The PDK used here is ASAP7 with modified .lib files: the timing, capacitance and power values were changed, while the .lef, .gds and wire RC files are unchanged. All results below are for the modified .lib, and differ from what the original PDK gives.

===== src/rtl/bitty_bridge_pkg.sv =====
// Shared types and helpers for the bitty UART bridge: dispatcher states,
// the result fill used on a watchdog expiry, and an index-width helper.
package bitty_bridge_pkg;

    typedef enum logic [2:0] {
        ST_IDLE      = 3'd0,
        ST_RUN       = 3'd1,
        ST_WAIT_DONE = 3'd2,
        ST_SEND      = 3'd3,
        ST_SEND_WAIT = 3'd4
    } disp_state_e;

    // Replicated per result byte, so any RESULT_BYTES gets an all-ones word.
    localparam logic [7:0] TIMEOUT_FILL_BYTE = 8'hFF;

    function automatic int idx_width(input int n);
        return (n <= 2) ? 1 : $clog2(n);
    endfunction

endpackage


===== src/rtl/bitty_sync_fifo.sv =====
// Registered synchronous FIFO with wrap-around pointers (extra MSB for full/empty).
// A push while full is accepted only when a pop happens in the same cycle.
module bitty_sync_fifo #(
    parameter int WIDTH = 16,
    parameter int DEPTH = 4
) (
    input  logic             clk,
    input  logic             reset_n,
    input  logic             push,
    input  logic             pop,
    input  logic [WIDTH-1:0] wdata,
    output logic [WIDTH-1:0] rdata,
    output logic             full,
    output logic             empty
);

    localparam int AW = (DEPTH <= 2) ? 1 : $clog2(DEPTH);

    logic [DEPTH-1:0][WIDTH-1:0] mem_q, mem_d;
    logic [AW:0]                 wr_ptr_q, wr_ptr_d;
    logic [AW:0]                 rd_ptr_q, rd_ptr_d;
    logic                        do_push, do_pop;

    assign empty = (wr_ptr_q == rd_ptr_q);
    assign full  = (wr_ptr_q[AW] != rd_ptr_q[AW]) && (wr_ptr_q[AW-1:0] == rd_ptr_q[AW-1:0]);
    assign rdata = mem_q[rd_ptr_q[AW-1:0]];

    assign do_pop  = pop && !empty;
    assign do_push = push && (!full || do_pop);

    always_comb begin
        mem_d    = mem_q;
        wr_ptr_d = wr_ptr_q;
        rd_ptr_d = rd_ptr_q;
        if (do_push) begin
            mem_d[wr_ptr_q[AW-1:0]] = wdata;
            wr_ptr_d                = wr_ptr_q + 1'b1;
        end
        if (do_pop) begin
            rd_ptr_d = rd_ptr_q + 1'b1;
        end
    end

    always_ff @(posedge clk or negedge reset_n) begin
        if (!reset_n) begin
            mem_q    <= '0;
            wr_ptr_q <= '0;
            rd_ptr_q <= '0;
        end else begin
            mem_q    <= mem_d;
            wr_ptr_q <= wr_ptr_d;
            rd_ptr_q <= rd_ptr_d;
        end
    end

endmodule


===== src/rtl/bitty_uart_bridge.sv =====
// UART front end for the bitty core: assembles rx bytes into instruction words,
// queues them, dispatches one at a time and returns the result LSB-first over tx.
module bitty_uart_bridge
    import bitty_bridge_pkg::*;
#(
    parameter int INSTR_BYTES    = 2,
    parameter int RESULT_BYTES   = 2,
    parameter int FIFO_DEPTH     = 4,
    parameter int TIMEOUT_CYCLES = 1024
) (
    input  logic                      clk,
    input  logic                      reset_n,
    input  logic [7:0]                rx_data,
    input  logic                      rx_done,
    input  logic                      tx_done,
    output logic [7:0]                tx_data,
    output logic                      tx_en,
    output logic [8*INSTR_BYTES-1:0]  core_instr,
    output logic                      core_run,
    input  logic [8*RESULT_BYTES-1:0] core_out,
    input  logic                      core_done,
    output logic                      busy,
    output logic                      overflow,
    output logic                      timeout
);

    localparam int IW  = 8 * INSTR_BYTES;
    localparam int RW  = 8 * RESULT_BYTES;
    localparam int BCW = idx_width(INSTR_BYTES);
    localparam int BIW = idx_width(RESULT_BYTES);
    localparam int TW  = $clog2(TIMEOUT_CYCLES + 1);

    logic [BCW-1:0] byte_cnt_q, byte_cnt_d;
    logic [IW-1:0]  word_q, word_d, push_word;
    logic           fifo_push, fifo_pop, fifo_full, fifo_empty;
    logic [IW-1:0]  fifo_rdata;
    logic           overflow_q, overflow_d;

    disp_state_e    state_q, state_d;
    logic [IW-1:0]  instr_q, instr_d;
    logic [RW-1:0]  result_q, result_d;
    logic [BIW-1:0] byte_idx_q, byte_idx_d;
    logic [TW-1:0]  wdog_q, wdog_d;
    logic [7:0]     tx_data_q, tx_data_d;
    logic           timeout_q, timeout_d;

    bitty_sync_fifo #(
        .WIDTH (IW),
        .DEPTH (FIFO_DEPTH)
    ) u_fifo (
        .clk     (clk),
        .reset_n (reset_n),
        .push    (fifo_push),
        .pop     (fifo_pop),
        .wdata   (push_word),
        .rdata   (fifo_rdata),
        .full    (fifo_full),
        .empty   (fifo_empty)
    );

    // The final byte is merged combinationally so the word is pushed in its arrival cycle.
    always_comb begin
        word_d     = word_q;
        byte_cnt_d = byte_cnt_q;
        push_word  = word_q;
        fifo_push  = 1'b0;
        if (rx_done) begin
            for (int i = 0; i < INSTR_BYTES; i++) begin
                if (byte_cnt_q == BCW'(i)) push_word[i*8 +: 8] = rx_data;
            end
            word_d = push_word;
            if (byte_cnt_q == BCW'(INSTR_BYTES - 1)) begin
                byte_cnt_d = '0;
                fifo_push  = 1'b1;
            end else begin
                byte_cnt_d = byte_cnt_q + 1'b1;
            end
        end
        overflow_d = overflow_q | (fifo_push & fifo_full & ~fifo_pop);
    end

    always_comb begin
        state_d    = state_q;
        instr_d    = instr_q;
        result_d   = result_q;
        byte_idx_d = byte_idx_q;
        wdog_d     = wdog_q;
        timeout_d  = timeout_q;
        tx_data_d  = tx_data_q;
        fifo_pop   = 1'b0;
        core_run   = 1'b0;
        tx_en      = 1'b0;
        case (state_q)
            ST_IDLE: begin
                if (!fifo_empty) begin
                    fifo_pop = 1'b1;
                    instr_d  = fifo_rdata;
                    state_d  = ST_RUN;
                end
            end
            ST_RUN: begin
                core_run = 1'b1;
                wdog_d   = '0;
                state_d  = ST_WAIT_DONE;
            end
            ST_WAIT_DONE: begin
                if (core_done) begin
                    result_d   = core_out;
                    byte_idx_d = '0;
                    state_d    = ST_SEND;
                end else if (wdog_q == TW'(TIMEOUT_CYCLES - 1)) begin
                    result_d   = {RESULT_BYTES{TIMEOUT_FILL_BYTE}};
                    timeout_d  = 1'b1;
                    byte_idx_d = '0;
                    state_d    = ST_SEND;
                end else begin
                    wdog_d = wdog_q + 1'b1;
                end
            end
            ST_SEND: begin
                tx_en   = 1'b1;
                state_d = ST_SEND_WAIT;
            end
            ST_SEND_WAIT: begin
                if (tx_done) begin
                    if (byte_idx_q == BIW'(RESULT_BYTES - 1)) begin
                        state_d = ST_IDLE;
                    end else begin
                        byte_idx_d = byte_idx_q + 1'b1;
                        state_d    = ST_SEND;
                    end
                end
            end
            default: state_d = ST_IDLE;
        endcase
        // tx_data is loaded on entry to SEND so it is valid with tx_en and holds afterwards.
        if (state_d == ST_SEND && state_q != ST_SEND) begin
            for (int i = 0; i < RESULT_BYTES; i++) begin
                if (byte_idx_d == BIW'(i)) tx_data_d = result_d[i*8 +: 8];
            end
        end
    end

    always_ff @(posedge clk or negedge reset_n) begin
        if (!reset_n) begin
            byte_cnt_q <= '0;
            word_q     <= '0;
            overflow_q <= 1'b0;
            state_q    <= ST_IDLE;
            instr_q    <= '0;
            result_q   <= '0;
            byte_idx_q <= '0;
            wdog_q     <= '0;
            tx_data_q  <= '0;
            timeout_q  <= 1'b0;
        end else begin
            byte_cnt_q <= byte_cnt_d;
            word_q     <= word_d;
            overflow_q <= overflow_d;
            state_q    <= state_d;
            instr_q    <= instr_d;
            result_q   <= result_d;
            byte_idx_q <= byte_idx_d;
            wdog_q     <= wdog_d;
            tx_data_q  <= tx_data_d;
            timeout_q  <= timeout_d;
        end
    end

    assign tx_data    = tx_data_q;
    assign core_instr = instr_q;
    assign busy       = (state_q != ST_IDLE);
    assign overflow   = overflow_q;
    assign timeout    = timeout_q;

endmodule


===== config.mk =====
export PLATFORM = asap7
export DESIGN_NAME = bitty_uart_bridge
export DESIGN_NICKNAME = d
export VERILOG_FILES = /design/src/rtl/bitty_bridge_pkg.sv /design/src/rtl/bitty_sync_fifo.sv /design/src/rtl/bitty_uart_bridge.sv
export SDC_FILE = /design/constraint.sdc
export NUM_CORES = 1
export LEC_CHECK = 0
export BC_NLDM_LIB_FILES = /design/modified/asap7sc7p5t_AO_RVT_FF_nldm_211120.lib /design/modified/asap7sc7p5t_INVBUF_RVT_FF_nldm_220122.lib /design/modified/asap7sc7p5t_OA_RVT_FF_nldm_211120.lib /design/modified/asap7sc7p5t_SIMPLE_RVT_FF_nldm_211120.lib /design/modified/asap7sc7p5t_SEQ_RVT_FF_nldm_220123.lib
export BUFFER_PORTS_ARGS = -buffer_cell BUFx2_ASAP7_75t_R
export CAP_MARGIN = 40
export CORE_MARGIN = 1.2
export CORE_UTILIZATION = 62
export CORNER = BC
export CTS_CLUSTER_DIAMETER = 40
export DETAILED_ROUTE_END_ITERATION = 10
export PLACE_DENSITY = 0.84
export SYNTH_ARGS = -nofsm -noshare
export SYNTH_HDL_FRONTEND = slang
export SYNTH_SLANG_ARGS = --single-unit

===== constraint.sdc =====
# times in ps, capacitances in fF
create_clock -name clk -period 232 [get_ports clk]
set_clock_uncertainty 20 [all_clocks]
set_input_delay 11.6 -clock clk [delete_from_list [all_inputs] [get_ports clk]]
set_output_delay 11.6 -clock clk [all_outputs]
set_load 2 [all_outputs]

===== asap7_excerpts/config.mk =====
# Some lines of asap7/config.mk
# A value set with ?= is a default, which the design's own settings replace.
export DONT_USE_CELLS          = *x1p*_ASAP7* *xp*_ASAP7*
export DONT_USE_CELLS          += SDF* ICG*
export IO_PLACER_H             ?= M4
export IO_PLACER_V             ?= M5
export MIN_ROUTING_LAYER       ?= M2
export MIN_CLK_ROUTING_LAYER   ?= M4
export MAX_ROUTING_LAYER       ?= M7

===== asap7_excerpts/tech.lef =====
# Some lines of asap7/lef/asap7_tech_1x_201209.lef
LAYER M1
  TYPE ROUTING ;
  DIRECTION VERTICAL ;
  PITCH 0.036 ;
  WIDTH 0.018 ;
END M1
LAYER M2
  TYPE ROUTING ;
  DIRECTION HORIZONTAL ;
  WIDTH 0.018 ;
  PITCH 0.045 0.036 ;
END M2
LAYER M3
  TYPE ROUTING ;
  DIRECTION VERTICAL ;
  PITCH 0.036 ;
  WIDTH 0.018 ;
END M3
LAYER M4
  TYPE ROUTING ;
  DIRECTION HORIZONTAL ;
  PITCH 0.048 ;
  WIDTH 0.024 ;
END M4
LAYER M5
  TYPE ROUTING ;
  DIRECTION VERTICAL ;
  PITCH 0.048 ;
  WIDTH 0.024 ;
END M5
LAYER M6
  TYPE ROUTING ;
  DIRECTION HORIZONTAL ;
  PITCH 0.064 ;
  WIDTH 0.032 ;
END M6
LAYER M7
  TYPE ROUTING ;
  DIRECTION VERTICAL ;
  PITCH 0.064 ;
  WIDTH 0.032 ;
  TYPE ROUTING ;
  DIRECTION VERTICAL ;
END M7
# Some lines of asap7/lef/asap7sc7p5t_28_R_1x_220121a.lef
SITE asap7sc7p5t
  CLASS CORE ;
  SIZE 0.054 BY 0.270 ;
END asap7sc7p5t

===== asap7_excerpts/setRC.tcl =====
# Some lines of asap7/setRC.tcl
# Resistance in kohm and capacitance in fF, per um of wire. Final timing uses extracted values instead.
set_layer_rc -layer M2 -resistance 4.62311E-02 -capacitance 1.84542E-01
set_layer_rc -layer M3 -resistance 3.63251E-02 -capacitance 1.53955E-01
set_layer_rc -layer M4 -resistance 2.03083E-02 -capacitance 1.89434E-01
set_layer_rc -layer M5 -resistance 1.93005E-02 -capacitance 1.71593E-01
set_layer_rc -layer M6 -resistance 1.18619E-02 -capacitance 1.76146E-01
set_layer_rc -layer M7 -resistance 1.25311E-02 -capacitance 1.47030E-01
set_wire_rc -signal -resistance 3.23151E-02 -capacitance 1.73323E-01
set_wire_rc -clock -resistance 5.13971E-02 -capacitance 1.44549E-01

===== asap7_excerpts/modified/cells.lib =====
/* Modified .lib (not the original ASAP7 values) */
/* An excerpt, not the whole library; the values are the modified ones that the flow read. It holds,
   for a selection of cell families, the type with the most instances after synthesis (run 1). It
   also covers part of the worst setup path after synthesis (run 1). Some of that path's arcs have
   their delay table, with only the index points near the path's slews and loads. Of an arc's
   conditions, only those that set its delay on the path are kept. Further tables are examples, with
   their first few index points only. Units and nominal conditions, the same in each file, are given
   once. Other cells, attributes and tables are omitted. */
/* /design/modified/asap7sc7p5t_AO_RVT_FF_nldm_211120.lib (modified) */
library (asap7sc7p5t_AO_RVT_FF_nldm_211120) {
  delay_model : table_lookup;
  capacitive_load_unit (1,ff);
  leakage_power_unit : "1pW";
  time_unit : "1ps";
  voltage_unit : "1V";
  input_threshold_pct_fall : 50;
  input_threshold_pct_rise : 50;
  nom_voltage : 0.77;
  output_threshold_pct_fall : 50;
  output_threshold_pct_rise : 50;
  slew_lower_threshold_pct_fall : 10;
  slew_lower_threshold_pct_rise : 10;
  slew_upper_threshold_pct_fall : 90;
  slew_upper_threshold_pct_rise : 90;
  lu_table_template (delay_template_7x7_x1) {
    variable_1 : input_net_transition;
    variable_2 : total_output_net_capacitance;
  }
  power_lut_template (power_template_7x7_x1) {
    variable_1 : input_transition_time;
    variable_2 : total_output_net_capacitance;
  }
  cell (AO21x1_ASAP7_75t_R) {
    area : 0.08748;
    leakage_power () {
      value : 70.533;
    }
    pin (Y) {
      direction : output;
      function : "(A1 * A2) + (B)";
      max_capacitance : 46.08;
      timing () {
        related_pin : "A1";
        timing_sense : positive_unate;
        timing_type : combinational;
        cell_rise (delay_template_7x7_x1) {
          index_1 ("5, 10, 20");
          index_2 ("0.72, 1.44");
          values ( \
            "7.87552, 9.32838", \
            "8.43629, 9.89152", \
            "9.36474, 10.8466" \
          );
        }
      }
      internal_power () {
        related_pin : "B";
        when : "(!A1 * !A2)";
        rise_power (power_template_7x7_x1) {
          index_1 ("5, 10, 20");
          index_2 ("0.72, 1.44, 2.88");
          values ( \
            "0.0996504, 0.104338, 0.108404", \
            "0.0948656, 0.0987232, 0.102931", \
            "0.092064, 0.0955608, 0.100005" \
          );
        }
      }
    }
    pin (A1) {
      direction : input;
      capacitance : 0.694409;
    }
    pin (A2) {
      direction : input;
      capacitance : 0.710274;
    }
    pin (B) {
      direction : input;
      capacitance : 0.710599;
    }
  }
}
/* /design/modified/asap7sc7p5t_INVBUF_RVT_FF_nldm_220122.lib (modified) */
library (asap7sc7p5t_INVBUF_RVT_FF_nldm_211120) {
  lu_table_template (delay_template_7x7_x1) {
    variable_1 : input_net_transition;
    variable_2 : total_output_net_capacitance;
  }
  cell (BUFx12f_ASAP7_75t_R) {
    area : 0.26244;
    pin (Y) {
      direction : output;
      function : "A";
      max_capacitance : 368.64;
      timing () {
        related_pin : "A";
        timing_sense : positive_unate;
        timing_type : combinational;
        cell_fall (delay_template_7x7_x1) {
          index_1 ("5, 10, 20");
          index_2 ("5.76, 11.52");
          values ( \
            "10.4142, 11.8991", \
            "11.7766, 13.2625", \
            "14.335, 15.8324" \
          );
        }
      }
    }
    pin (A) {
      direction : input;
      capacitance : 2.23751;
    }
  }
  cell (BUFx2_ASAP7_75t_R) {
    area : 0.0729;
    leakage_power () {
      value : 40.8799;
    }
    pin (Y) {
      direction : output;
      function : "A";
      max_capacitance : 92.16;
    }
    pin (A) {
      direction : input;
      capacitance : 0.496256;
    }
  }
  cell (INVx1_ASAP7_75t_R) {
    area : 0.04374;
    leakage_power () {
      value : 24.4622;
    }
    pin (Y) {
      direction : output;
      function : "!A";
      max_capacitance : 46.08;
      timing () {
        related_pin : "A";
        timing_sense : negative_unate;
        timing_type : combinational;
        cell_rise (delay_template_7x7_x1) {
          index_1 ("5, 10");
          index_2 ("0.72, 1.44, 2.88");
          values ( \
            "4.99362, 6.89237, 10.6104", \
            "6.41468, 8.50924, 12.2106" \
          );
        }
      }
    }
    pin (A) {
      direction : input;
      capacitance : 0.683716;
    }
  }
}
/* /design/modified/asap7sc7p5t_OA_RVT_FF_nldm_211120.lib (modified) */
library (asap7sc7p5t_OA_RVT_FF_nldm_211120) {
  lu_table_template (delay_template_7x7_x1) {
    variable_1 : input_net_transition;
    variable_2 : total_output_net_capacitance;
  }
  cell (OA21x2_ASAP7_75t_R) {
    area : 0.10206;
    leakage_power () {
      value : 52.0929;
    }
    pin (Y) {
      direction : output;
      function : "(A1 * B) + (A2 * B)";
      max_capacitance : 92.16;
      timing () {
        related_pin : "B";
        timing_sense : positive_unate;
        timing_type : combinational;
        when : "(A1 * !A2)";
        cell_rise (delay_template_7x7_x1) {
          index_1 ("5, 10, 20");
          index_2 ("1.44, 2.88");
          values ( \
            "12.3277, 14.2663", \
            "13.0254, 14.9629", \
            "14.388, 16.3227" \
          );
        }
      }
    }
    pin (A1) {
      direction : input;
      capacitance : 0.667826;
    }
    pin (A2) {
      direction : input;
      capacitance : 0.700369;
    }
    pin (B) {
      direction : input;
      capacitance : 0.687227;
    }
  }
}
/* /design/modified/asap7sc7p5t_SIMPLE_RVT_FF_nldm_211120.lib (modified) */
library (asap7sc7p5t_SIMPLE_RVT_FF_nldm_250407) {
  lu_table_template (delay_template_7x7) {
    variable_1 : input_net_transition;
    variable_2 : total_output_net_capacitance;
  }
  power_lut_template (power_template_7x7) {
    variable_1 : input_transition_time;
    variable_2 : total_output_net_capacitance;
  }
  cell (AND2x2_ASAP7_75t_R) {
    area : 0.08748;
    cell_leakage_power : 74.0255;
    leakage_power () {
      value : 74.0255;
    }
    pin (Y) {
      direction : output;
      function : "(A * B)";
      max_capacitance : 92.16;
    }
    pin (A) {
      direction : input;
      capacitance : 0.492008;
    }
    pin (B) {
      direction : input;
      capacitance : 0.502;
    }
  }
  cell (AND4x1_ASAP7_75t_R) {
    area : 0.10206;
    pin (Y) {
      direction : output;
      function : "(A * B * C * D)";
      max_capacitance : 46.08;
      timing () {
        related_pin : "D";
        timing_sense : positive_unate;
        timing_type : combinational;
        cell_fall (delay_template_7x7) {
          index_1 ("5, 10");
          index_2 ("0.72, 1.44, 2.88");
          values ( \
            "6.20797, 7.24911, 9.11248", \
            "7.09722, 8.13322, 10.0017" \
          );
        }
      }
    }
    pin (A) {
      direction : input;
      capacitance : 0.572103;
    }
    pin (B) {
      direction : input;
      capacitance : 0.534057;
    }
    pin (C) {
      direction : input;
      capacitance : 0.532537;
    }
    pin (D) {
      direction : input;
      capacitance : 0.548149;
    }
  }
  cell (NAND2x1_ASAP7_75t_R) {
    area : 0.08748;
    cell_leakage_power : 29.9393;
    leakage_power () {
      value : 29.9393;
    }
    pin (Y) {
      direction : output;
      function : "(!A) + (!B)";
      max_capacitance : 46.08;
      timing () {
        related_pin : "B";
        timing_sense : negative_unate;
        timing_type : combinational;
        cell_rise (delay_template_7x7) {
          index_1 ("5, 10, 20");
          index_2 ("0.72, 1.44, 2.88");
          values ( \
            "5.48206, 7.31464, 10.8039", \
            "6.86741, 8.72642, 12.2234", \
            "8.84066, 11.2992, 15.193" \
          );
        }
      }
      internal_power () {
        related_pin : "B";
        rise_power (power_template_7x7) {
          index_1 ("5, 10, 20");
          index_2 ("0.72, 1.44, 2.88");
          values ( \
            "0.238273, 0.260509, 0.280855", \
            "0.217319, 0.236611, 0.259051", \
            "0.209911, 0.221452, 0.236936" \
          );
        }
      }
    }
    pin (A) {
      direction : input;
      capacitance : 1.24083;
    }
    pin (B) {
      direction : input;
      capacitance : 1.24263;
    }
  }
  cell (NOR2x1_ASAP7_75t_R) {
    area : 0.08748;
    cell_leakage_power : 33.0285;
    leakage_power () {
      value : 33.0285;
    }
    pin (Y) {
      direction : output;
      function : "(!A * !B)";
      max_capacitance : 46.08;
      timing () {
        related_pin : "A";
        timing_sense : negative_unate;
        timing_type : combinational;
        cell_rise (delay_template_7x7) {
          index_1 ("5, 10, 20");
          index_2 ("0.72, 1.44");
          values ( \
            "5.21697, 6.66946", \
            "6.15405, 7.6529", \
            "7.36131, 9.14835" \
          );
        }
      }
    }
    pin (A) {
      direction : input;
      capacitance : 0.860658;
    }
    pin (B) {
      direction : input;
      capacitance : 0.87231;
    }
  }
  cell (OR3x1_ASAP7_75t_R) {
    area : 0.08748;
    cell_leakage_power : 48.7805;
    leakage_power () {
      value : 48.7805;
    }
    pin (Y) {
      direction : output;
      function : "(A) + (B) + (C)";
      max_capacitance : 46.08;
    }
    pin (A) {
      direction : input;
      capacitance : 0.673306;
    }
    pin (B) {
      direction : input;
      capacitance : 0.631583;
    }
    pin (C) {
      direction : input;
      capacitance : 0.665656;
    }
  }
  cell (OR4x2_ASAP7_75t_R) {
    area : 0.11664;
    pin (Y) {
      direction : output;
      function : "(A) + (B) + (C) + (D)";
      max_capacitance : 92.16;
      timing () {
        related_pin : "D";
        timing_sense : positive_unate;
        timing_type : combinational;
        cell_fall (delay_template_7x7) {
          index_1 ("5, 10");
          index_2 ("2.88, 5.76, 11.52");
          values ( \
            "20.2321, 23.274, 28.2547", \
            "20.6997, 23.7391, 28.7193" \
          );
        }
      }
    }
    pin (A) {
      direction : input;
      capacitance : 0.676662;
    }
    pin (B) {
      direction : input;
      capacitance : 0.632389;
    }
    pin (C) {
      direction : input;
      capacitance : 0.630033;
    }
    pin (D) {
      direction : input;
      capacitance : 0.648606;
    }
  }
  cell (TIEHIx1_ASAP7_75t_R) {
    area : 0.04374;
    cell_leakage_power : 0.397829;
    leakage_power () {
      value : 0.397829;
    }
    pin (H) {
      direction : output;
      function : "1";
    }
  }
  cell (XNOR2x2_ASAP7_75t_R) {
    area : 0.16038;
    cell_leakage_power : 100.337;
    leakage_power () {
      value : 100.337;
    }
    pin (Y) {
      direction : output;
      function : "(A * B) + (!A * !B)";
      max_capacitance : 92.16;
      timing () {
        related_pin : "B";
        timing_sense : negative_unate;
        timing_type : combinational;
        when : "!A";
        cell_fall (delay_template_7x7) {
          index_1 ("10, 20");
          index_2 ("1.44, 2.88, 5.76");
          values ( \
            "25.5025, 28.0662, 32.2741", \
            "27.3937, 29.9587, 34.1761" \
          );
        }
      }
    }
    pin (A) {
      direction : input;
      capacitance : 1.17964;
    }
    pin (B) {
      direction : input;
      capacitance : 1.10563;
    }
  }
}
/* /design/modified/asap7sc7p5t_SEQ_RVT_FF_nldm_220123.lib (modified) */
library (asap7sc7p5t_SEQ_RVT_FF_nldm_220123) {
  lu_table_template (delay_template_7x7) {
    variable_1 : input_net_transition;
    variable_2 : total_output_net_capacitance;
  }
  power_lut_template (passive_power_template_7x1) {
    variable_1 : input_transition_time;
  }
  cell (DFFASRHQNx1_ASAP7_75t_R) {
    area : 0.37908;
    leakage_power () {
      value : 114.403;
    }
    pin (QN) {
      direction : output;
      function : "IQN";
      max_capacitance : 46.08;
      timing () {
        related_pin : "CLK";
        timing_sense : non_unate;
        timing_type : rising_edge;
        cell_rise (delay_template_7x7) {
          index_1 ("5, 10");
          index_2 ("2.88, 5.76, 11.52");
          values ( \
            "25.0049, 30.231, 39.1211", \
            "25.83, 31.0551, 39.9651" \
          );
        }
      }
    }
    pin (CLK) {
      direction : input;
      capacitance : 0.578625;
      internal_power () {
        when : "(!D * !RESETN * !SETN * !QN)";
        rise_power (passive_power_template_7x1) {
          index_1 ("5, 10, 20");
          values ( \
            "0.244185, 0.240652, 0.23723" \
          );
        }
      }
    }
    pin (D) {
      direction : input;
      capacitance : 0.716943;
    }
    pin (RESETN) {
      direction : input;
      capacitance : 0.923345;
    }
    pin (SETN) {
      direction : input;
      capacitance : 1.33913;
    }
    ff (IQN,IQNN) {
      clear : "!SETN";
      clocked_on : "CLK";
      next_state : "!D";
      preset : "!RESETN";
    }
  }
}

Results with the modified .lib:
# --- Use of the excerpt's cells after synthesis (run 1) ---
synth_cells_by_type:
  columns: ["cell_type", "n", "total_area_um2"]
  rows:
  - ["DFFASRHQNx1", 136, 51.555]
  - ["INVx1", 99, 4.330]
  - ["NAND2x1", 76, 6.648]
  - ["AO21x1", 62, 5.424]
  - ["OA21x2", 47, 4.797]
  - ["NOR2x1", 39, 3.412]
  - ["BUFx2", 36, 2.624]
  - ["AND2x2", 22, 1.925]
  - ["OR3x1", 11, 0.962]
  - ["XNOR2x2", 10, 1.604]
  - ["AND4x1", 10, 1.021]
  - ["BUFx12f", 3, 0.787]
  - ["OR4x2", 1, 0.117]
  - ["TIEHIx1", 1, 0.044]
  - ["other types (18)", 133, 16.344]
  - ["all cells", 686, 101.593]

# --- Cell delays on the worst setup path before layout (run 1) ---
# No wires, ideal clock.
synth_path_start:
  path_type: "register to register"
  launch_clock_arrival_ps: 0.0
synth_arcs:
  columns: ["cell_type", "pins", "edges", "input_transition_ps", "load_cap_fF", "cell_delay_ps", "out_arrival_ps"]
  rows:
  - ["DFFASRHQNx1", "CLK->QN", "rise->rise", 0.0, 4.14, 26.5, 26.5]
  - ["XNOR2x2", "B->Y", "rise->fall", 18.7, 0.65, 25.7, 52.2]
  - ["OR4x2", "D->Y", "fall->fall", 6.6, 5.91, 23.6, 75.8]
  - ["BUFx12f", "A->Y", "fall->fall", 13.7, 8.51, 13.4, 89.2]
  - ["AND4x1", "D->Y", "fall->fall", 6.8, 1.14, 7.1, 96.3]
  - ["BUFx6f", "A->Y", "fall->fall", 4.4, 6.25, 11.3, 107.7]
  - ["BUFx12f", "A->Y", "fall->fall", 7.4, 9.08, 11.9, 119.6]
  - ["NAND2x1", "B->Y", "fall->rise", 6.9, 0.69, 5.9, 125.5]
  - ["OA21x2", "B->Y", "rise->rise", 9.3, 0.72, 11.9, 137.5]
synth_path_end:
  arrival_ps: 137.5
  required_time_ps: 204.2
  setup_slack_ps: 66.7

Results with the modified .lib:
==> metrics.csv, run 1 <==
stage,metric,value,unit
timing,maximum clock frequency,4.80,GHz
yosys,post-synth cell types,32,
route,DRT iter0 DRCs,294,
worst_setup_path,Critical Path End Type,primary output,
placed_design,PortBufs,57,
grt,vias in the first global route,6842,
die,Die Span Y,15.2,µm
route,drt total wl,2.12,mm
grt,GR Util M2,25.7,%
route,WL M2,692,µm
power,leakage,0.0362,µW
yosys,synthesized cell area,102,µm²
placed_design,worst slack at placement,48.4,ps
clock_tree,Clock Latency Late Sink,50,ps
yosys,Mapped Cells,686,
grt,M4 global-route usage,3.01,%
worst_setup_path,cell mode on critical path,INVx1,
worst_setup_path,CP max stage delay,29,ps
yosys,Avg Inst Size Synth,0.148,µm²
run,Max-Cap Viols,0,
timing,Final Hold Vio Count,0,
worst_setup_path,Critical R2R Launch,u_fifo.wr_ptr_q[1],
die,core region area,158,µm²
die,IO Pins,58,
layout,layout cell share with drive strength beyond 1,36.6,%
timing,final worst slack,23.7,ps
die,Total Die Area,231,µm²
clock_tree,CTS resizes,0,
timing,fin crit share,89.8,%
route,post-route ant nets,0,
clock_tree,clk buf depth,2,
timing,hold slack,1.12,ps
yosys,asr flop ratio synth,100,%
yosys,post-synthesis register bit count,136,
yosys,synth top area cells,"DFFASRHQNx1, NAND2x1, AO21x1",
die,# rows,46,
power,worst vdd ir,9.15,mV
worst_setup_path,crit path kind,reg -> out,
layout,# diodes,0,
grt,GRT Max-Usage Layer,M2,
worst_setup_path,nature of the critical path startpoint,flop,
grt,gr usage total,11.4,%
layout,area grow syn2layout,23.7,%
worst_setup_path,"Max FO, Critical Path",11,
yosys,Synth top area share,50.7,%
route,DR pass1 iterations,4,
yosys,"Warnings, synthesis",1,
worst_setup_path,r2r setup slk,42,ps
timing,Worst Max-Slew Pin Slew,126,ps
route,drt drc,0,
grt,grt ovf,0,
route,Vias per Instance,6.89,
die,initial core utilization,64.2,%
timing,crit path time final,208,ps
clock_tree,CTS Buf Count,17,
timing,Fin Setup TNS,0,ps
grt,GR Util M3,24.2,%
worst_setup_path,CP top delay family,buffers and inverters,
clock_tree,clock-pin slew on the worst setup and hold paths,11,ps
worst_setup_path,Critical R2R Capture,u_fifo.mem_q[17],
yosys,"Seq/Total Area, Yosys",50.7,%
layout,Final Core Density,79.4,%
yosys,Main synth FF type,DFFASRHQNx1,
worst_setup_path,worst path bufs/invs,3,
clock_tree,Clock Sinks,136,
clock_tree,CTS tree,done,
worst_setup_path,reg2reg path depth,4,
grt,global-route wire length before repair,3.40,mm
layout,nets@finish,1015,
die,die width,15.2,µm
placed_design,gpl congestion,0.595,
timing,RSZ-0062 raised after global routing,no,
route,M4 routed WL,263,µm
worst_setup_path,crit path cell chain,INVx1 > OR3x1 > INVx1 > BUFx2,
clock_tree,CTS root buffer,BUFx4,
timing,Final setup viols,0,
worst_hold_path,worst min path class,in -> async,
timing,Max Slew Vio Count,0,
placed_design,Post-DP HPWL,1.31,mm
worst_setup_path,Crit path required time,200,ps
route,wire per inst,1.94,µm
worst_setup_path,Crit path arrival time,177,ps
clock_tree,maximum level of the CTS H-tree,4,
route,WL M3,1.10,mm
route,detailed-route via count,7514,
power,pwr/cell area,34600,nW/µm²
grt,largest net degree at the start of global routing,52,
power,Overall Power,4350,µW
yosys,largest area contributor in the netlist,DFFASRHQNx1,
outcome,status,"finished, final reports clean",
timing,Slew HR,60.8,%
worst_setup_path,Crit-path slowest cell,DFFASRHQNx1,
Yosys cell counts, types with 4 or more instances:
master       number
NOR2x1           39
OA211x2          34
DFFASRHQNx1     136
OA33x2            8
BUFx3             8
BUFx2            36
AND4x1           10
AO21x1           62
OR2x2             4
BUFx4f            4
XOR2x2            4
OR4x1             8
AOI21x1          19
OR3x1            11
AOI211x1          9
AND5x1            8
NAND2x1          76
OA21x2           47
AND2x2           22
AND3x1           10
BUFx6f            5
XNOR2x2          10
INVx1            99
repair_timing:
| item | in CTS | in global routing |
|---|---|---|
| hold endpoints to repair | 167 | 0 |
| hold buffers | 135 | 0 |
| setup buffers | 0 | 0 |
layout make-up:
| cell class | instances | area [µm²] |
|---|---|---|
| Sequential cell | 136 | 51.6 |
| Multi-Input combinational cell | 394 | 40.4 |
| Fill cell | 660 | 32.6 |
| Timing Repair Buffer | 202 | 15.2 |
| Tie cell | 136 | 5.95 |
| Clock buffer | 21 | 4.56 |
| Inverter | 99 | 4.33 |
| Tap cell | 92 | 2.68 |
| Clock inverter | 10 | 1.06 |
cell usage in the layout (no fill, tap or decap), drive strengths merged, types with 2 or more instances in the layout:
cell,instances
NAND2,76
OA211,34
XOR2,6
OR3,11
NOR2,39
TIEHI,136
AO21,62
AOI211,9
INV,108
AO32,3
OA21,47
DFFASRHQN,136
OAI21,3
OR2,4
AND3,10
BUF,223
NAND3,2
AND5,8
OR4,9
AOI21,19
AND2,22
AND4,10
OA33,8
XNOR2,10
state kept, by name (all words and copies together) (netlist names), 3 cells and up:
register,cells
tx_data,8
wdog_q,11
u_fifo.mem_q,64
state_q,3
core_instr,16
u_fifo.wr_ptr_q,3
u_fifo.rd_ptr_q,3
word_q,16
result_q,8
power breakdown:
group | switching (µW) | internal (µW)
clock network | 399 | 450
registers | 327 | 1090
logic | 1200 | 886
total | 1930 | 2420
layer usage:
metal	vias to the layer above	part of all wire, %
M4	63	12
M5	0	2.6
M3	630	52
M2	4102	33
M6	0	0
M1	2719	-
M7	-	0
worst min-delay path: stages:
cell and delay [ps]:
BUFx2 8, BUFx2 9, BUFx2 9, BUFx3 9, BUFx2 15, BUFx6f 17
per-stage QoR:
step	instances	area (µm²)
final	1090	126
after global routing	1090	126
after CTS	1090	126
after detailed placement	924	110
after global placement	924	110
after floorplan	821	107
worst max path at each step:
stage	slack, ps	start	cells past startpoint	to
2_1_floorplan	67	u_fifo.wr_ptr_q[2]	8	u_fifo.mem_q[15]
3_3_place_gp	50	u_fifo.wr_ptr_q[2]	5	u_fifo.wr_ptr_q[2]
3_5_place_dp	48	u_fifo.wr_ptr_q[1]	5	u_fifo.wr_ptr_q[2]
4_1_cts	29	state_q[1]	4	core_run
5_1_grt	17	state_q[1]	4	core_run
6_report	24	state_q[1]	4	core_run
cell families after synthesis:
logic type | after synthesis | synth area share, %
AOI/OAI and AO/OA | 185 | 19.5
xor gates and xnor gates | 16 | 2.55
buffers and inverters | 155 | 9.49
DFF | 136 | 50.7
other | 1 | 0.0431
and+or+nand+nor | 193 | 17.6
Note: power is estimated with default switching activity, not from simulation.
==> run 2: changes to the inputs <==
- CORE_UTILIZATION: 62 -> 50
- PLACE_DENSITY: 0.84 -> 0.7
Results with the modified .lib:
==> run 2 against run 1 <==
Net effect: clock power is 0.5% higher; largest cell class unchanged; final cell count grew 2.4%; count of clock-buffer cells in the layout unchanged; critical path depth unchanged.
==> metrics.csv, run 2 (same netlist as run 1, synthesis figures left out) <==
stage,metric,value,unit
outcome,status,"finished, final reports clean",
worst_setup_path,Critical Path End Type,primary output,
worst_setup_path,CP top delay family,buffers and inverters,
timing,crit path time final,202,ps
power,P_sw,1920,µW
run,Max-Cap Viols,0,
timing,maximum clock frequency,4.95,GHz
layout,most frequent cells in the layout,"BUFx2, DFFASRHQNx1, TIEHIx1, INVx1, NAND2x1",
clock_tree,cts hold-fix bufs,143,
die,Die Span Y,16.7,µm
layout,Largest Register,u_fifo.mem_q,
die,initial core utilization,51.0,%
route,post-route ant nets,0,
power,pwr/cell area,34200,nW/µm²
clock_tree,CTS tree,done,
route,DR pass1 iterations,4,
placed_design,PortBufs,57,
placed_design,placed inst area,111,µm²
timing,Final setup viols,0,
grt,vias in the first global route,6661,
worst_setup_path,"Max FO, Critical Path",11,
timing,RSZ-0062 raised after global routing,no,
worst_setup_path,nature of the critical path startpoint,flop,
route,drt total wl,2.04,mm
timing,Slew HR,59.7,%
layout,area grow syn2layout,25.0,%
worst_setup_path,crit path kind,reg -> out,
worst_setup_path,Crit path required time,200,ps
placed_design,Post-DP HPWL,1.35,mm
clock_tree,maximum level of the CTS H-tree,4,
route,drt drc,0,
die,die width,16.7,µm
power,Reg power frac,32.4,%
clock_tree,Clock Sinks,136,
grt,gr usage total,9.09,%
power,Clk pwr share,19.6,%
worst_setup_path,Crit-path slowest cell,DFFASRHQNx1,
worst_setup_path,CP max stage delay,29,ps
worst_setup_path,cell mode on critical path,INVx1,
power,Gate power share,48.0,%
die,# rows,52,
route,wire per inst,1.82,µm
worst_hold_path,worst min path class,reg -> reg,
layout,nets@finish,1028,
layout,layout cell share with drive strength beyond 1,37.5,%
grt,grt ovf,0,
clock_tree,CTS Buf Count,17,
route,DRT iter0 DRCs,174,
timing,Worst Max-Slew Pin Slew,129,ps
timing,Max Slew Vio Count,0,
power,leakage,0.0366,µW
placed_design,gpl congestion,0.557,
worst_setup_path,Crit path arrival time,170,ps
die,core region area,199,µm²
die,Total Die Area,277,µm²
layout,"most common cell after layout, fill and taps aside",BUFx2,
clock_tree,clock-pin slew on the worst setup and hold paths,10,ps
clock_tree,Clock Latency Late Sink,50,ps
clock_tree,Post-CTS Setup Inserts,0,
timing,fin crit share,87.0,%
clock_tree,clk buf depth,2,
die,IO Pins,58,
worst_setup_path,crit path cell chain,INVx1 > OR3x1 > INVx1 > BUFx2,
timing,Fin Setup TNS,0,ps
layout,# diodes,0,
grt,largest net degree at the start of global routing,52,
layout,fin area,127,µm²
power,switching share of power,44.1,%
power,worst vdd ir,9.23,mV
clock_tree,CTS root buffer,BUFx4,
grt,global-route wire length before repair,3.35,mm
route,detailed-route via count,7290,
route,Vias per Instance,6.53,
power,Internal Pwr Total,2430,µW
clock_tree,CTS resizes,0,
layout,Largest register FFs,64,
timing,Final Hold Vio Count,0,
worst_setup_path,worst path bufs/invs,3,
run 2: metal layers:
layer / vias to the layer above / global-route usage [%] / wire length [µm]
M7: - / 0 / 0
M5: 0 / 1.55 / 22
M1: 2745 / - / -
M2: 4068 / 21.7 / 771
M6: 0 / 0 / 0
M4: 31 / 2.44 / 190
M3: 446 / 18.7 / 1050
run 2: final cells by class:
type                    instances  area [µm²]
well taps                     104        3.03
fillers                       920        72.4
clock buffers                  21        4.36
multi-input cells             394        40.4
repair buffers                215        16.1
clock inverters                11        1.31
tie cells                     136        5.95
flip-flops and latches        136        51.6
inverters                      99        4.33
run 2: stage by stage:
stage,instances,hold slack (ps),total power (µW),utilization (%),setup WS [ps]
floorplan,821,-17.5,3170,-,66.7
global placement,940,1.26,3330,55.5,47.9
detailed placement,940,1.18,3370,55.5,45.2
CTS,1115,1.33,4340,63.6,29.9
global route,1116,1.13,4520,63.7,21.6
finish,1116,1.28,4350,63.7,30.2
run 2: power groups by stage:
| stage | sequential [µW] | clock (µW) | combinational, µW |
|---|---|---|---|
| floorplan | 1350 | 0 | 1820 |
| global placement | 1410 | 0 | 1920 |
| CTS | 1410 | 862 | 2070 |
| global route | 1430 | 889 | 2200 |
| finish | 1410 | 853 | 2090 |
| detailed placement | 1410 | 0 | 1950 |
run 2: worst paths after layout:
check | start | end | slack (ps) | depth (start not counted)
setup / recovery | state_q[1] | core_run | 30 | 4
hold / removal | overflow | overflow | 1 | 1
setup reg to reg | u_fifo.wr_ptr_q[2] | u_fifo.mem_q[25] | 35 | 5
hold reg to reg | overflow | overflow | 1 | 1
max in group asynchronous | reset_n | core_instr[5] | 141 | 6
min in group asynchronous | reset_n | result_q[11] | 6 | 6
run 2: worst register-to-register path: cells and delay by family (launching register included):
kind                      cells  stage delay, ps
and+or+nand+nor               2              73
buffers and inverters         1              10
AOI/OAI and AO/OA             1              28
DFF                           1              29
xor gates and xnor gates      1              27
==> run 3: changes to the inputs <==
- CORE_ASPECT_RATIO: default -> 1.5
Results with the modified .lib:
==> run 3 against run 2 <==
Net effect: fmax rose by 0.60%; clock power fell by 1%; via count fell by 1.2%; global-route usage rose by 0.10 points; non-clock buffer count fell by 9; critical path type unchanged; count of clock-buffer cells in the layout rose by 6; routed wire length fell by 1.8%.
==> metrics.csv, run 3 (same netlist as run 1, synthesis figures left out) <==
stage,metric,value,unit
power,leakage,0.0364,µW
layout,nets@finish,1019,
clock_tree,Post-CTS Setup Inserts,0,
placed_design,gpl congestion,0.547,
layout,Largest Register,u_fifo.mem_q,
die,initial core utilization,50.9,%
layout,most frequent cells in the layout,"BUFx2, DFFASRHQNx1, TIEHIx1, INVx1, NAND2x1",
route,post-route ant nets,0,
timing,Final Hold Vio Count,0,
clock_tree,CTS root buffer,BUFx4,
placed_design,PortBufs,57,
route,drt total wl,2.00,mm
worst_setup_path,CP max stage delay,29,ps
clock_tree,CTS tree,done,
timing,Fin Setup TNS,0,ps
layout,layout cell share with drive strength beyond 1,36.7,%
placed_design,Post-DP HPWL,1.39,mm
die,core region area,200,µm²
grt,global-route wire length before repair,3.29,mm
clock_tree,clock-pin slew on the worst setup and hold paths,10,ps
worst_setup_path,Crit path required time,200,ps
route,Vias per Instance,6.39,
power,Overall Power,4320,µW
route,detailed-route via count,7206,
die,Total Die Area,279,µm²
outcome,status,"finished, final reports clean",
timing,Slew HR,67.9,%
worst_hold_path,worst min path class,reg -> reg,
clock_tree,Clock Latency Late Sink,49,ps
die,die width,14.0,µm
timing,Final setup viols,0,
worst_hold_path,Min-Delay Startpoint,core_instr[6],
grt,vias in the first global route,6858,
layout,Seq. cell area,51.6,µm²
clock_tree,maximum level of the CTS H-tree,4,
layout,# diodes,0,
worst_setup_path,origin of the worst setup path,state_q[1],
clock_tree,Clock Sinks,136,
layout,Largest register FFs,64,
grt,grt ovf,0,
timing,Max Slew Vio Count,0,
layout,multi-input gate area in the final layout,40.4,µm²
worst_setup_path,crit path kind,reg -> out,
die,IO Pins,58,
timing,Worst Max-Slew Pin Slew,103,ps
timing,crit path time final,201,ps
layout,"most common cell after layout, fill and taps aside",BUFx2,
clock_tree,clk buf depth,2,
timing,RSZ-0062 raised after global routing,no,
power,pwr/cell area,33900,nW/µm²
worst_setup_path,Crit path arrival time,169,ps
worst_setup_path,crit path cell chain,INVx1 > OR3x1 > INVx1 > BUFx2,
layout,area grow syn2layout,25.2,%
route,wire per inst,1.77,µm
run,Max-Cap Viols,0,
grt,largest net degree at the start of global routing,52,
grt,gr usage total,9.19,%
worst_setup_path,Critical R2R Launch,u_fifo.wr_ptr_q[1],
timing,fin crit share,86.5,%
timing,hold slack,1.58,ps
worst_setup_path,"Max FO, Critical Path",11,
layout,fin area,127,µm²
worst_setup_path,cell mode on critical path,INVx1,
layout,Final Core Density,63.7,%
route,DRT iter0 DRCs,101,
worst_setup_path,Crit-path slowest cell,DFFASRHQNx1,
placed_design,placed inst area,112,µm²
worst_setup_path,nature of the critical path startpoint,flop,
die,# rows,64,
power,worst vdd ir,7.71,mV
route,DR pass1 iterations,3,
layout,fillcell total,963,
timing,maximum clock frequency,4.98,GHz
clock_tree,CTS Buf Count,17,
worst_setup_path,Critical Path End Type,primary output,
die,Die Span Y,19.9,µm
route,drt drc,0,
==> run 3: cell types whose count changed in the layout (fill, tap and decap cells not counted) <==
| cell | previous run | this run |
|---|---|---|
| BUFx2 | 199 | 193 |
| INVx5 | 6 | 0 |
| BUFx3 | 15 | 10 |
| BUFx6f | 1 | 6 |
| BUFx12 | 2 | 5 |
| BUFx12f | 1 | 0 |
| BUFx16f | 0 | 1 |
| CKINVDCx5p33 | 1 | 0 |
| INVx4 | 1 | 0 |
| INVx8 | 1 | 0 |
==> run 3: path summary, 6_finish.rpt <==
check	end	slack, ps	cells after the start
max	core_run	31	4
min	core_instr[6]	2	1
max reg2reg	u_fifo.mem_q[9]	41	5
min reg2reg	core_instr[6]	2	1
max in group asynchronous	u_fifo.mem_q[17]	117	8
min in group asynchronous	timeout	7	7
==> run 3: metrics by stage <==
| stage | cells | setup slack, ps |
|---|---|---|
| after floorplan | 821 | 66.7 |
| after global placement | 961 | 48.0 |
| final | 1128 | 31.4 |
| after CTS | 1128 | 31.6 |
| after global routing | 1128 | 24.4 |
| after detailed placement | 962 | 44.3 |
==> run 3: report_power, final <==
group / switching [µW] / internal (µW) / total, µW
sequential: 321 / 1090 / 1410
clock: 349 / 494 / 843
combinational: 1170 / 892 / 2060
==> run 3: routing by layer <==
metal | GRT usage, % | routed length, µm | vias up
M7 | 0 | 0 | -
M6 | 0 | 0 | 0
M5 | 2.20 | 39 | 0
M4 | 2.24 | 144 | 50
M3 | 21.6 | 1150 | 407
M2 | 18.3 | 667 | 4023
M1 | - | - | 2726
==> run 3: timing repair <==
item / 4_1_cts / 5_1_grt
gates resized for setup: 0 / 0
hold endpoints to repair: 215 / 0
hold buffers: 137 / 0
==> run 3: layout make-up <==
class	instances	share of cell area, %
well taps	128	2.93
repair buffers	206	12.4
inverters	99	3.40
tie cells	136	4.68
flip-flops and latches	136	40.5
multi-input cells	394	31.7
clock inverters	2	0.115
clock buffers	27	4.18
==> run 3: critical path: cells and delay by family, from the launching register on <==
kind                   cells  cell delay (ps)
and+or+nand+nor            1               26
buffers and inverters      3               63
DFF                        1               29
